### src/rtl/bin_window_feeder_if.sv
// Handshake and data bus between the binary window feeder and its neighbours
// (row/weight source, XNOR-popcount multiplier, result sink).
interface bin_window_feeder_if;
    logic [6:0]  w_in;
    logic        w_load;
    logic [6:0]  row_in;
    logic        row_valid;
    logic        row_ready;
    logic        flush;
    logic [48:0] img;
    logic [48:0] w;
    logic        mult_rst;
    logic        acc_en;
    logic [6:0]  popcnt_in;
    logic        res_valid;
    logic        res_ready;
    logic [6:0]  res_data;
    logic        res_bit;
    logic        busy;

    modport master (
        output w_in, w_load, row_in, row_valid, flush, popcnt_in, res_ready,
        input  row_ready, img, w, mult_rst, acc_en, res_valid, res_data, res_bit, busy
    );

    modport slave (
        input  w_in, w_load, row_in, row_valid, flush, popcnt_in, res_ready,
        output row_ready, img, w, mult_rst, acc_en, res_valid, res_data, res_bit, busy
    );
endinterface

### src/rtl/bin_window_feeder.sv
// Sequencer that shift-loads a 7x7 binary kernel and sliding image window,
// strobes the XNOR-popcount multiplier for 7 rows and returns the thresholded sum.
module bin_window_feeder #(
    parameter int THRESH = 25
) (
    input  logic               clk,
    input  logic               rst,
    bin_window_feeder_if.slave bus_io
);
    typedef enum logic [2:0] {FILL, CLEAR, ACC, WAIT, OUT} state_e;

    localparam logic [6:0] THRESH_C = 7'(THRESH);

    state_e      state_q, state_d;
    logic [2:0]  row_cnt_q, row_cnt_d;
    logic [2:0]  step_q, step_d;
    logic [48:0] img_q, img_d;
    logic [48:0] w_q, w_d;
    logic [6:0]  res_data_q, res_data_d;
    logic        res_bit_q, res_bit_d;

    logic in_fill, row_acc, res_hs;

    assign in_fill = (state_q == FILL);
    assign row_acc = in_fill && !bus_io.flush && bus_io.row_valid;
    assign res_hs  = (state_q == OUT) && bus_io.res_ready;

    always_ff @(posedge clk) begin
        if (rst) state_q <= FILL;
        else     state_q <= state_d;
    end

    // A flush always wins over starting a window in the same cycle.
    always_comb begin
        state_d = state_q;
        case (state_q)
            FILL:    if (!bus_io.flush && (row_cnt_q == 3'd7 || (row_acc && row_cnt_q == 3'd6)))
                         state_d = CLEAR;
            CLEAR:   state_d = ACC;
            ACC:     if (step_q == 3'd6) state_d = WAIT;
            WAIT:    state_d = OUT;
            OUT:     if (bus_io.res_ready) state_d = FILL;
            default: state_d = FILL;
        endcase
    end

    always_comb begin
        row_cnt_d  = row_cnt_q;
        img_d      = img_q;
        w_d        = w_q;
        res_data_d = res_data_q;
        res_bit_d  = res_bit_q;
        step_d     = (state_q == ACC) ? step_q + 3'd1 : 3'd0;

        if (in_fill && bus_io.w_load)
            w_d = {w_q[41:0], bus_io.w_in};

        if (in_fill && bus_io.flush) begin
            row_cnt_d = 3'd0;
            img_d     = '0;
        end else if (row_acc) begin
            img_d     = {img_q[41:0], bus_io.row_in};
            row_cnt_d = (row_cnt_q == 3'd7) ? 3'd7 : row_cnt_q + 3'd1;
        end

        // Multiplier output is registered, so the sum is settled during WAIT.
        if (state_q == WAIT) begin
            res_data_d = bus_io.popcnt_in;
            res_bit_d  = (bus_io.popcnt_in >= THRESH_C);
        end

        // Vertical stride 1: keep six rows so one more accept fires a window.
        if (res_hs)
            row_cnt_d = 3'd6;
    end

    always_ff @(posedge clk) begin
        if (rst) begin
            row_cnt_q  <= 3'd0;
            step_q     <= 3'd0;
            img_q      <= '0;
            w_q        <= '0;
            res_data_q <= 7'd0;
            res_bit_q  <= 1'b0;
        end else begin
            row_cnt_q  <= row_cnt_d;
            step_q     <= step_d;
            img_q      <= img_d;
            w_q        <= w_d;
            res_data_q <= res_data_d;
            res_bit_q  <= res_bit_d;
        end
    end

    always_comb begin
        bus_io.row_ready = in_fill && !bus_io.flush;
        bus_io.mult_rst  = (state_q == CLEAR);
        bus_io.acc_en    = (state_q == ACC);
        bus_io.res_valid = (state_q == OUT);
        bus_io.busy      = !in_fill;
        bus_io.img       = img_q;
        bus_io.w         = w_q;
        bus_io.res_data  = res_data_q;
        bus_io.res_bit   = res_bit_q;
    end
endmodule
### src/flat_wrapper.sv
// flat-port wrapper written by rule: the top's interface ports become plain ports
module bin_window_feeder_flat 
#(
    parameter int THRESH = 25
)
  (clk, rst, bus_io_w_in, bus_io_w_load, bus_io_row_in, bus_io_row_valid, bus_io_flush, bus_io_popcnt_in, bus_io_res_ready, bus_io_row_ready, bus_io_img, bus_io_w, bus_io_mult_rst, bus_io_acc_en, bus_io_res_valid, bus_io_res_data, bus_io_res_bit, bus_io_busy);
  bin_window_feeder_if bus_io_i ();
  input  logic clk;
  input  logic rst;
  input wire logic [$bits(bus_io_i.w_in)-1:0] bus_io_w_in;
  input wire logic [$bits(bus_io_i.w_load)-1:0] bus_io_w_load;
  input wire logic [$bits(bus_io_i.row_in)-1:0] bus_io_row_in;
  input wire logic [$bits(bus_io_i.row_valid)-1:0] bus_io_row_valid;
  input wire logic [$bits(bus_io_i.flush)-1:0] bus_io_flush;
  input wire logic [$bits(bus_io_i.popcnt_in)-1:0] bus_io_popcnt_in;
  input wire logic [$bits(bus_io_i.res_ready)-1:0] bus_io_res_ready;
  output wire logic [$bits(bus_io_i.row_ready)-1:0] bus_io_row_ready;
  output wire logic [$bits(bus_io_i.img)-1:0] bus_io_img;
  output wire logic [$bits(bus_io_i.w)-1:0] bus_io_w;
  output wire logic [$bits(bus_io_i.mult_rst)-1:0] bus_io_mult_rst;
  output wire logic [$bits(bus_io_i.acc_en)-1:0] bus_io_acc_en;
  output wire logic [$bits(bus_io_i.res_valid)-1:0] bus_io_res_valid;
  output wire logic [$bits(bus_io_i.res_data)-1:0] bus_io_res_data;
  output wire logic [$bits(bus_io_i.res_bit)-1:0] bus_io_res_bit;
  output wire logic [$bits(bus_io_i.busy)-1:0] bus_io_busy;
  assign bus_io_i.w_in = bus_io_w_in;
  assign bus_io_i.w_load = bus_io_w_load;
  assign bus_io_i.row_in = bus_io_row_in;
  assign bus_io_i.row_valid = bus_io_row_valid;
  assign bus_io_i.flush = bus_io_flush;
  assign bus_io_i.popcnt_in = bus_io_popcnt_in;
  assign bus_io_i.res_ready = bus_io_res_ready;
  assign bus_io_row_ready = bus_io_i.row_ready;
  assign bus_io_img = bus_io_i.img;
  assign bus_io_w = bus_io_i.w;
  assign bus_io_mult_rst = bus_io_i.mult_rst;
  assign bus_io_acc_en = bus_io_i.acc_en;
  assign bus_io_res_valid = bus_io_i.res_valid;
  assign bus_io_res_data = bus_io_i.res_data;
  assign bus_io_res_bit = bus_io_i.res_bit;
  assign bus_io_busy = bus_io_i.busy;
  bin_window_feeder #(.THRESH(THRESH)) u_core (.clk(clk), .rst(rst), .bus_io(bus_io_i));
endmodule
### config.mk
export PLATFORM = asap7
export DESIGN_NAME = bin_window_feeder_flat
export DESIGN_NICKNAME = d
export VERILOG_FILES = /design/src/rtl/bin_window_feeder_if.sv /design/src/rtl/bin_window_feeder.sv /design/src/flat_wrapper.sv
export SDC_FILE = /design/constraint.sdc
export NUM_CORES = 1
export LEC_CHECK = 0
export ABC_CLOCK_PERIOD_IN_PS = 670
export BUFFER_PORTS_ARGS = -buffer_cell BUFx4_ASAP7_75t_R
export CAP_MARGIN = 20
export CORE_UTILIZATION = 50
export CORNER = TC
export CTS_BUF_LIST = BUFx8_ASAP7_75t_R
export DETAILED_ROUTE_END_ITERATION = 8
export GPL_TIMING_DRIVEN = 0
export HOLD_SLACK_MARGIN = 12.0
export PLACE_DENSITY = 0.77
export SETUP_SLACK_MARGIN = 30.0
export SYNTH_ARGS = -nofsm -noshare
export SYNTH_HDL_FRONTEND = slang
export SYNTH_SLANG_ARGS = --single-unit
### constraint.sdc
# times in ps, capacitances in fF
create_clock -name clk -period 670 [get_ports clk]
set_clock_uncertainty 5 [all_clocks]
set_input_delay 100.5 -clock clk [delete_from_list [all_inputs] [get_ports clk]]
set_output_delay 100.5 -clock clk [all_outputs]
set_load 3 [all_outputs]
## Word-level counts from Yosys, hierarchy flattened

Cells that the tools add are included.

- Flip-flop bits (word level): 115
- Word-level logic and storage cells: 46
- Bits of input ports: 27

- Multiplexer cells: 8
- Reduce and logical (&&, ||, !) cells: 16
- Equal/unequal tests: 10
- Bitwise operators: 1
- Add/sub/neg operators: 2
- $lt $le $gt $ge: 1

Operators by type and width:

| kind | count |
|---|---|
| $mux W3 | 7 |
| $pmux W3 S5 | 1 |
| $eq A3 B3 Y1 const B | 4 |
| $ge A7 B5 Y1 const B | 1 |
| $logic_and A1 B1 Y1 | 7 |
| $add A3 B1 Y3 const B | 2 |
| $eq A3 B2 Y1 const B | 2 |
| $ne A2 B2 Y1 const B | 2 |
| $reduce_or A2 Y1 | 2 |
| $eq A3 B1 Y1 const B | 1 |
| $logic_not A3 Y1 | 1 |
| $reduce_and A3 Y1 | 1 |
| $reduce_bool A3 Y1 | 1 |
| $reduce_or A3 Y1 | 1 |
| $logic_not A1 Y1 | 2 |
| $ne A2 B1 Y1 const B | 1 |
| $logic_or A1 B1 Y1 | 1 |
| $not A1 Y1 | 1 |

## Logic depth before layout (Yosys ltp)

Gate-level depths: netlist of the first run.

- Word-level depth: 8
- Mapped depth: 7
- Depth with buffers taken out: 6

## Worst setup path before layout of the first run

OpenSTA, ideal clock, no wires.

- Path type: register -> register
- Start: register u_core.state_q[2]
- End: register u_core.row_cnt_q[2]
- Path slack: 401.0 ps
- Setup time: 20.3 ps
- Clock period less this slack: 269.0 ps
- Required time: 644.7 ps
- Cell stages (with the launch flop): 8
- Arrival: 243.8 ps
- Cell sequence: DFFHQNx1 AND3x1 BUFx6f INVx4 OR3x2 OR3x1 OA211x2 NOR2x1

- Word-level cells in the longest chain between the ends: 4
- Elaborated cells on any way between the ends: 9
- Those cells by class: 1 x eq/ne; 2 x mux; 6 x reduce/logical

Ends and longest elaborated chain:

| element | RTL line | RTL |
|---|---|---|
| start: declaration | bin_window_feeder.sv:14 | `state_e state_q, state_d;` |
| start signal: assignment | bin_window_feeder.sv:30 | `else state_q <= state_d;` |
| $logic_not A3 Y1 | bin_window_feeder.sv:24 | `assign in_fill = (state_q == FILL);` |
| $logic_and A1 B1 Y1, on equally long branches | bin_window_feeder.sv:58, bin_window_feeder.sv:25 |  |
| $mux W3 / $logic_and A1 B1 Y1 (equally long branches) | bin_window_feeder.sv:58, bin_window_feeder.sv:25 |  |
| $mux W3 / $reduce_bool A3 Y1 (equally long branches) | -- |  |
| end signal: assignment | bin_window_feeder.sv:86 | `row_cnt_q <= row_cnt_d;` |
| end: declaration | bin_window_feeder.sv:15 | `logic [2:0] row_cnt_q, row_cnt_d;` |

Parallel ways exist; a longest one is shown, timed or not.
A chain may end at the register's enable or synchronous reset.

## Worst setup path after layout of the first run

- Start: register u_core.state_q[2]
- End: output bus_io_acc_en

- Word-level cells in the longest chain between the ends: 1

Ends and longest elaborated chain:

| element | RTL line | RTL |
|---|---|---|
| $eq A3 B2 Y1 | bin_window_feeder.sv:98 | `bus_io.acc_en = (state_q == ACC);` |
| end: declaration | flat_wrapper.sv:21 | `output wire logic [$bits(bus_io_i.acc_en)-1:0] bus_io_acc_en;` |

Every way passes these cells.

==> impl_metrics.json, run 1 <==
{
  "clock_path_buffers": 2,
  "synth_fp_nets": 550,
  "endpoint_kind": "output pin",
  "max_slew_margin": 0.805,
  "yosysWarnings": 1,
  "numPortBuffers": 136,
  "yosys.area.top_type": "DFFHQNx1",
  "finalSetupViolations": 0,
  "post-dp-hpwl_um": 1040,
  "hold_violations": 0,
  "start_util": 0.515,
  "drt_iter0_drc": 161,
  "yosysSeqAreaShare": 0.497,
  "multi_input_area_um2": 25.8,
  "cp_cell_sequence": "INVx1 > OR3x1 > INVx1 > BUFx4",
  "synth_cell_types": 23,
  "nNetsFinal": 705,
  "core_um2": 131,
  "cts_resized": 0,
  "slowest_stage": "DFFHQNx1",
  "worst_ep_arrival_time_ps": 235,
  "route.detailed.drc": 0,
  "regToRegSetupSlack_ps": 379,
  "cts_buffers": 17,
  "slowest_delay_ps": 65,
  "rows": 42,
  "crit_family": "buffers and inverters",
  "cp_max_fo": 5,
  "slew_violations": 0,
  "required_ps": 565,
  "fp.dieH_um": 13.6,
  "dpl_cell_area_um2": 83.8,
  "design_area_um2": 88.0,
  "max-cap-violations": 0,
  "grt_pass1_vias": 4775,
  "fin_crit_ps": 340,
  "io_pins": 138,
  "wire_per_inst_um": 1.72,
  "worstMarginPinSlew_ps": 62.5,
  "wl_um": 1330,
  "yosys.area.top_type_share": 0.497,
  "antenna_left": 0,
  "crit_top_cell": "INVx1",
  "status": "finished, final reports clean",
  "htree_num_levels": 4,
  "fmax_mhz": 2940,
  "fillCellCount": 703,
  "synth_area_per_cell_um2": 0.129,
  "setup_tns_ps": 0,
  "path_class": "reg2out",
  "synthTopCellsByArea": "DFFHQNx1 (50%), OA211x2 (18%), NAND2x1 (12%)",
  "regArea_um2": 33.5,
  "via_per_inst": 6.30,
  "firstDrtPassIters": 4,
  "vdd_drop_max_mv": 2.20,
  "netlist_instances": 523,
  "clkLatencyLatePin_ps": 61,
  "p_leak_nw": 88.6,
  "area_growth_pct": 30.5,
  "n_antenna_cell": 0,
  "grt.total_usage": 0.0929,
  "dieArea_um2": 185,
  "tritoncts": "done",
  "gp_congestion": 0.557,
  "post-route-period-util": 0.508,
  "die_width_um": 13.6,
  "yosys_register_bits": 115,
  "path_buf_inv": 3,
  "min_path_type": "in2reg",
  "grt_pass1_wl_um": 2170,
  "grt_max_degree": 17,
  "syn_area_um2": 67.4,
  "cts.sinks": 115,
  "cts_setup_buffers": 0,
  "clk_pin_slew_ps": 14,
  "hold_buffers": 0,
  "grt.overflow.total": 0,
  "num_vias": 4881,
  "layout-drive-gt1-share": 0.478,
  "powerDensity_nw_per_um2": 6180,
  "critPathLaunchType": "register",
  "rsz0062_at_grt": "false",
  "clock-root-buffer": "BUFx8"
}
final timing paths:
| check | from | endpoint | depth (start not counted) |
|---|---|---|---|
| max | u_core.state_q[2]$_SDFFE_PP0P_ | bus_io_acc_en | 4 |
| min | rst | u_core.state_q[2]$_SDFFE_PP0P_ | 2 |
| max reg2reg | u_core.state_q[2]$_SDFFE_PP0P_ | u_core.bus_io.img[30]$_SDFFE_PP0P_ | 7 |
| min reg2reg | u_core.state_q[2]$_SDFFE_PP0P_ | u_core.state_q[0]$_SDFFE_PP0P_ | 1 |
power by group:
part | leakage, nW | internal (mW) | switching, mW
registers | 25.6 | 0.230 | 0.0104
clock network | 5.42 | 0.108 | 0.0740
logic | 57.5 | 0.0597 | 0.0612
total | 88.6 | 0.398 | 0.146
logic make-up after synthesis:
family	count (synthesis)	share of synthesized area
buf+inv	153	0.120
xor+xnor	1	0.00238
compound gates	115	0.200
simple gates	139	0.181
flops	115	0.497
final cells by class:
| class | count | area share |
|---|---|---|
| Clock inverter | 11 | 0.00630 |
| Sequential cell | 115 | 0.381 |
| Tap cell | 84 | 0.0278 |
| Multi-Input combinational cell | 255 | 0.294 |
| Clock buffer | 21 | 0.0418 |
| Timing Repair Buffer | 136 | 0.158 |
| Buffer | 36 | 0.0330 |
| Inverter | 117 | 0.0587 |
sequential cells by signal (all words and copies together), names as in the netlist:
name,count
u_core.state_q,3
u_core.bus_io.w,49
u_core.bus_io.res_data,7
u_core.bus_io.img,49
u_core.row_cnt_q,3
u_core.bus_io.res_bit,1
u_core.step_q,3
synthesized netlist by cell type:
library cell,n
AND2x2,5
AND3x1,7
AND4x1,2
AO21x1,1
AO32x1,2
AOI221x1,1
BUFx2,25
BUFx3,9
BUFx6f,2
DFFHQNx1,115
INVx1,116
INVx4,1
NAND2x1,95
NOR2x1,4
OA211x2,106
OA21x2,3
OAI21x1,1
OAI22x1,1
OR2x2,15
OR3x1,9
OR3x2,1
OR4x1,1
XOR2x2,1
layer usage:
metal  wire (um)  vias to the layer above  global-route usage
M5            70                        0              0.0441
M7             0                        -                   0
M3           618                      288               0.175
M2           517                     2517               0.196
M4           128                       88              0.0435
M6             0                        0                   0
M1             -                     1988                   -
stage by stage:
stage | power [mW] | hold WS [ps] | utilization | cells | worst slack [ps]
after floorplan | 0.326 | 57.6 | - | 523 | 401
after global placement | 0.366 | 60.7 | 0.639 | 743 | 363
after detailed placement | 0.368 | 61.8 | 0.639 | 743 | 361
after CTS | 0.546 | 55.0 | 0.671 | 775 | 328
after global routing | 0.559 | 54.7 | 0.671 | 775 | 320
final | 0.543 | 57.4 | 0.671 | 775 | 330
layout by cell type, fill, tap and decap left out, drive strengths merged:
master  instances
AND3            7
XOR2            1
AND2            5
BUF           193
NAND2          95
OA21            3
DFFHQN        115
OAI21           1
OR3            10
INV           128
OR2            15
AO21            1
AO32            2
NOR2            4
AND4            2
OA211         106
OR4             1
AOI221          1
OAI22           1
Power figures use the tool's default switching activity.
==> run 2, diff against run 1 <==
ABC_CLOCK_PERIOD_IN_PS = 285   (was 670)
PLACE_DENSITY = 0.8   (was 0.77)
clock period = 285 ps   (was 670 ps; I/O delays follow)
==> run 2 against run 1 <==
Compared with the run above: register-to-register slack worse by 370 ps; total power rose by 140%; hold slack worse by 39 ps; critical endpoint is now u_core.row_cnt_q[2]$_SDFFE_PP0P_; highest routed layer unchanged.
==> impl_metrics.json, run 2 (same netlist as run 1, synthesis figures left out) <==
{
  "utilization": 0.705,
  "post-route-period-util": 0.953,
  "core_um2": 131,
  "grt_max_degree": 17,
  "min_path_type": "in2reg",
  "grt.total_usage": 0.0960,
  "wire_per_inst_um": 1.77,
  "required_ps": 327,
  "holdPathStages": 2,
  "crit_start": "u_core.state_q[2]$_SDFFE_PP0P_",
  "rsz0062_at_grt": "true",
  "dpl_worst_slack_ps": 5.38,
  "status": "finished, final reports clean",
  "clock_path_buffers": 2,
  "power.total_mw": 1.29,
  "whs_ps": 18.1,
  "final_cell_mix": "BUFx4 (132), INVx1 (121), DFFHQNx1 (115)",
  "cts.sinks": 115,
  "grt.overflow.total": 0,
  "fp.dieH_um": 13.6,
  "tritoncts": "done",
  "intPower_mw": 0.941,
  "worst_ep_arrival_time_ps": 313,
  "die_width_um": 13.6,
  "cts_buffers": 17,
  "firstDrtPassIters": 4,
  "endpoint_kind": "register",
  "io_pins": 138,
  "p_leak_nw": 97.7,
  "clkLatencyLatePin_ps": 60,
  "powerDensity_nw_per_um2": 14000,
  "antenna_left": 0,
  "clock-root-buffer": "BUFx8",
  "clock_power_share": 0.315,
  "wl_m2_um": 523,
  "fmax_mhz": 3680,
  "hold_start": "bus_io_popcnt_in[3]",
  "setup_tns_ps": 0,
  "share_seq_of_total_power": 0.437,
  "finalSetupViolations": 0,
  "n_antenna_cell": 0,
  "worstRegToRegCells": 7,
  "area_growth_pct": 36.9,
  "layout_commonest_cell": "BUFx4",
  "max_slew_margin": 0.797,
  "rows": 42,
  "p_sw_mw": 0.351,
  "nNetsFinal": 726,
  "layout-drive-gt1-share": 0.500,
  "vdd_drop_max_mv": 4.61,
  "route.detailed.drc": 0,
  "post-dp-hpwl_um": 1050,
  "fillCellCount": 660,
  "dieArea_um2": 185,
  "start_util": 0.515,
  "switching_share": 0.272,
  "max-cap-violations": 0,
  "grt_pass1_vias": 4908,
  "fin_crit_ps": 272,
  "grt_pass1_wl_um": 2240,
  "slew_violations": 0,
  "path_class": "reg2reg",
  "numPortBuffers": 136,
  "wl_m3_um": 663,
  "htree_num_levels": 4,
  "r2r_start": "u_core.state_q[2]$_SDFFE_PP0P_",
  "regToRegSetupSlack_ps": 13,
  "worstMarginPinSlew_ps": 65.0,
  "gp_congestion": 0.540,
  "clk_pin_slew_ps": 13,
  "critPathLaunchType": "register",
  "num_vias": 5092,
  "comb_power_share": 0.249,
  "layout_setup_ws_ps": 13.3,
  "drt_iter0_drc": 81,
  "wl_m4_um": 146,
  "wl_um": 1410,
  "via_per_inst": 6.40,
  "cp_max_fo": 8,
  "hold_violations": 0
}
[run 2: path summary, 6_finish.rpt]
kind | to
max reg2reg | u_core.row_cnt_q[2]$_SDFFE_PP0P_
min | u_core.bus_io.res_data[3]$_SDFFE_PP0P_
min reg2reg | u_core.bus_io.res_bit$_SDFFE_PP0P_
max | u_core.row_cnt_q[2]$_SDFFE_PP0P_
[run 2: per-stage QoR]
| step | instances | instance area, um^2 |
|---|---|---|
| 4_1_cts | 791 | 91.2 |
| 3_3_place_gp | 743 | 84.0 |
| 5_1_grt | 796 | 92.3 |
| 2_1_floorplan | 523 | 67.7 |
| 6_report | 796 | 92.3 |
| 3_5_place_dp | 743 | 84.0 |
[run 2: area by class of cell]
type,count,area [um^2],area share
clock buffers,19,3.32,0.0360
clock inverters,13,0.656,0.00711
inverters,117,5.19,0.0562
well taps,84,2.45,0.0265
plain buffers,36,4.42,0.0478
repair buffers,157,16.6,0.180
multi-input cells,255,26.1,0.283
flip-flops and latches,115,33.5,0.363
[run 2: critical path, stage by stage (launching register included)]
cell	delay [ps]
DFFHQNx1	61
AND3x1	34
BUFx6f	24
INVx4	8
OR3x2	44
OR3x1	32
OA211x2	37
NOR2x1	11
[run 2: power by group through the flow]
stage / Clock, mW / Sequential (mW) / Combinational [mW]
final: 0.406 / 0.565 / 0.321
after global placement: 0 / 0.578 / 0.285
after detailed placement: 0 / 0.579 / 0.289
after global routing: 0.427 / 0.566 / 0.335
after CTS: 0.409 / 0.565 / 0.313
after floorplan: 0 / 0.576 / 0.192
[run 2: layer usage]
metal | share of wire | up-vias | GRT usage
M5 | 0.052 | 0 | 0.0425
M4 | 0.10 | 93 | 0.0440
M1 | - | 2030 | -
M6 | 0 | 0 | 0
M2 | 0.37 | 2658 | 0.203
M7 | 0 | - | 0
M3 | 0.47 | 311 | 0.184
[run 2: what timing repair did]
item / 4_1_cts / 5_1_grt
cloned: 7 / 0
hold endpoints to repair: 3 / 0
pin swaps: 5 / 4
gates resized for setup: 44 / 21
hold buffers: 2 / 0
endpoints found under the setup margin: 88 / 99
setup buffers: 7 / 5
==> run 3, diff against run 2 <==
ABC_CLOCK_PERIOD_IN_PS = 300   (was 285)
CELL_PAD_IN_SITES_DETAIL_PLACEMENT = 1   (was unset)
CELL_PAD_IN_SITES_GLOBAL_PLACEMENT = 2   (was unset)
CORE_MARGIN = 1   (was unset)
CORE_UTILIZATION = 35   (was 50)
PLACE_DENSITY = unset   (was 0.8)
PLACE_DENSITY_LB_ADDON = 0.1   (was unset)
clock period = 300 ps   (was 285 ps; I/O delays follow)
==> run 3 against run 2 <==
Compared with the run above: sequential cell count stayed put; sequential share of layout area is 0.48 points higher; combinational power is 9.3% lower; design area is 1.3% lower; first-iteration DRC count is 26% lower; routed wire length is 9.9% higher; non-clock buffer count is 6 lower; critical path depth stayed put; critical path type unchanged; largest cell class unchanged; highest routed layer unchanged.
==> impl_metrics.json, run 3 (same netlist as run 1, synthesis figures left out) <==
{
  "required_ps": 349,
  "dieArea_um2": 252,
  "htree_num_levels": 4,
  "whs_ps": 17.5,
  "critPathLaunchType": "register",
  "post-route-period-util": 0.907,
  "max-cap-violations": 0,
  "cp_max_fo": 7,
  "wl_m2_um": 620,
  "cp_cell_sequence": "AND3x1 > BUFx6f > INVx4 > OR3x2 > BUFx3 > OR2x2 > OA211x2",
  "fp.dieH_um": 15.9,
  "worst_ep_arrival_time_ps": 321,
  "via_per_inst": 6.04,
  "fin_cells": 808,
  "drt_iter0_drc": 60,
  "nNetsFinal": 720,
  "firstDrtPassIters": 4,
  "io_pins": 138,
  "grt_pass1_vias": 4968,
  "grt.total_usage": 0.0766,
  "hold_violations": 0,
  "gp_congestion": 0.539,
  "tritoncts": "done",
  "layout-drive-gt1-share": 0.496,
  "core_um2": 190,
  "finalSetupViolations": 0,
  "wire_per_inst_um": 1.91,
  "crit_family": "simple AND/OR/NAND/NOR gates",
  "wl_m4_um": 154,
  "rows": 51,
  "cts_buffers": 17,
  "endpoint_kind": "register",
  "slowest_delay_ps": 65,
  "max_slew_margin": 0.796,
  "setup_tns_ps": 0,
  "slew_violations": 0,
  "grt.overflow.total": 0,
  "vdd_drop_max_mv": 3.25,
  "p_leak_nw": 94.0,
  "area_growth_pct": 35.1,
  "worstMarginPinSlew_ps": 65.4,
  "grt_max_degree": 17,
  "clock_path_buffers": 2,
  "num_vias": 4878,
  "grt_pass1_wl_um": 2400,
  "dpl_worst_slack_ps": 5.27,
  "path_class": "reg2reg",
  "numPortBuffers": 136,
  "slowest_stage": "DFFHQNx1",
  "fmax_mhz": 3680,
  "fillCellCount": 1320,
  "clock-root-buffer": "BUFx8",
  "n_antenna_cell": 0,
  "cts.sinks": 115,
  "final_cell_mix": "BUFx4 (133), INVx1 (117), DFFHQNx1 (115)",
  "rsz0062_at_grt": "true",
  "fin_crit_ps": 272,
  "layout_setup_ws_ps": 28.0,
  "antenna_left": 0,
  "route.detailed.drc": 0,
  "path_buf_inv": 3,
  "clkLatencyLatePin_ps": 61,
  "clk_pin_slew_ps": 14,
  "wl_um": 1550,
  "powerDensity_nw_per_um2": 13500,
  "die_width_um": 15.9,
  "min_path_type": "in2reg",
  "start_util": 0.354,
  "placed_cells": 761,
  "status": "finished, final reports clean",
  "wl_m3_um": 702,
  "layout_commonest_cell": "BUFx4",
  "post-dp-hpwl_um": 1180
}
## run 3: changes by cell type in the layout (fill, tap and decap cells not counted), sizes merged
cell / delta
BUF: -6
## run 3: area by class of cell
cell class	instances	area [um^2]	area share
clock inverter	13	0.831	0.00912
buffer	36	4.07	0.0446
timing repair buffer	151	15.3	0.168
sequential	115	33.5	0.368
tap	102	2.97	0.0326
inverter	117	5.19	0.0570
multi-input combinational	255	25.9	0.284
clock buffer	19	3.32	0.0365
## run 3: per-layer routing
layer  up-vias  GRT usage  share of wire
M1        2018          -              -
M2        2546      0.159           0.40
M3         222      0.145           0.45
M4          92     0.0466           0.10
M5           0     0.0273          0.045
M6           0          0              0
M7           -          0              0
## run 3: metrics by stage
step           power (mW)  instance area [um^2]  utilization
3_3_place_gp        0.823                  84.3        0.443
5_1_grt              1.27                  91.1        0.479
6_report             1.23                  91.1        0.479
3_5_place_dp        0.825                  84.3        0.443
2_1_floorplan       0.728                  67.4            -
4_1_cts              1.23                  89.7        0.471
## run 3: worst min-delay path: cells and delay by family
kind | cells | cell delay (ps)
compound gates | 1 | 12
buf+inv | 2 | 38
## run 3: final timing paths
path,startpoint,end,slack [ps],cells after the start
worst max-delay path,u_core.state_q[2]$_SDFFE_PP0P_,u_core.bus_io.img[0]$_SDFFE_PP0P_,28,7
worst min-delay path,rst,u_core.state_q[2]$_SDFFE_PP0P_,17,3
worst max register to register,u_core.state_q[2]$_SDFFE_PP0P_,u_core.bus_io.img[0]$_SDFFE_PP0P_,28,7
worst min register to register,u_core.bus_io.res_bit$_SDFFE_PP0P_,u_core.bus_io.res_bit$_SDFFE_PP0P_,63,2
## run 3: what timing repair did
action | in CTS | in global routing
pin swaps | 4 | 6
endpoints found under the hold margin | 3 | 0
setup buffers | 8 | 2
setup endpoints to repair | 55 | 59
gates cloned | 1 | 2
gates resized for setup | 11 | 31
hold buffers | 2 | 0
## run 3: report_power, final
part           internal, mW  total [mW]  switching (mW)
clock network         0.226       0.406           0.180
registers             0.512       0.535          0.0230
logic                 0.149       0.291           0.142
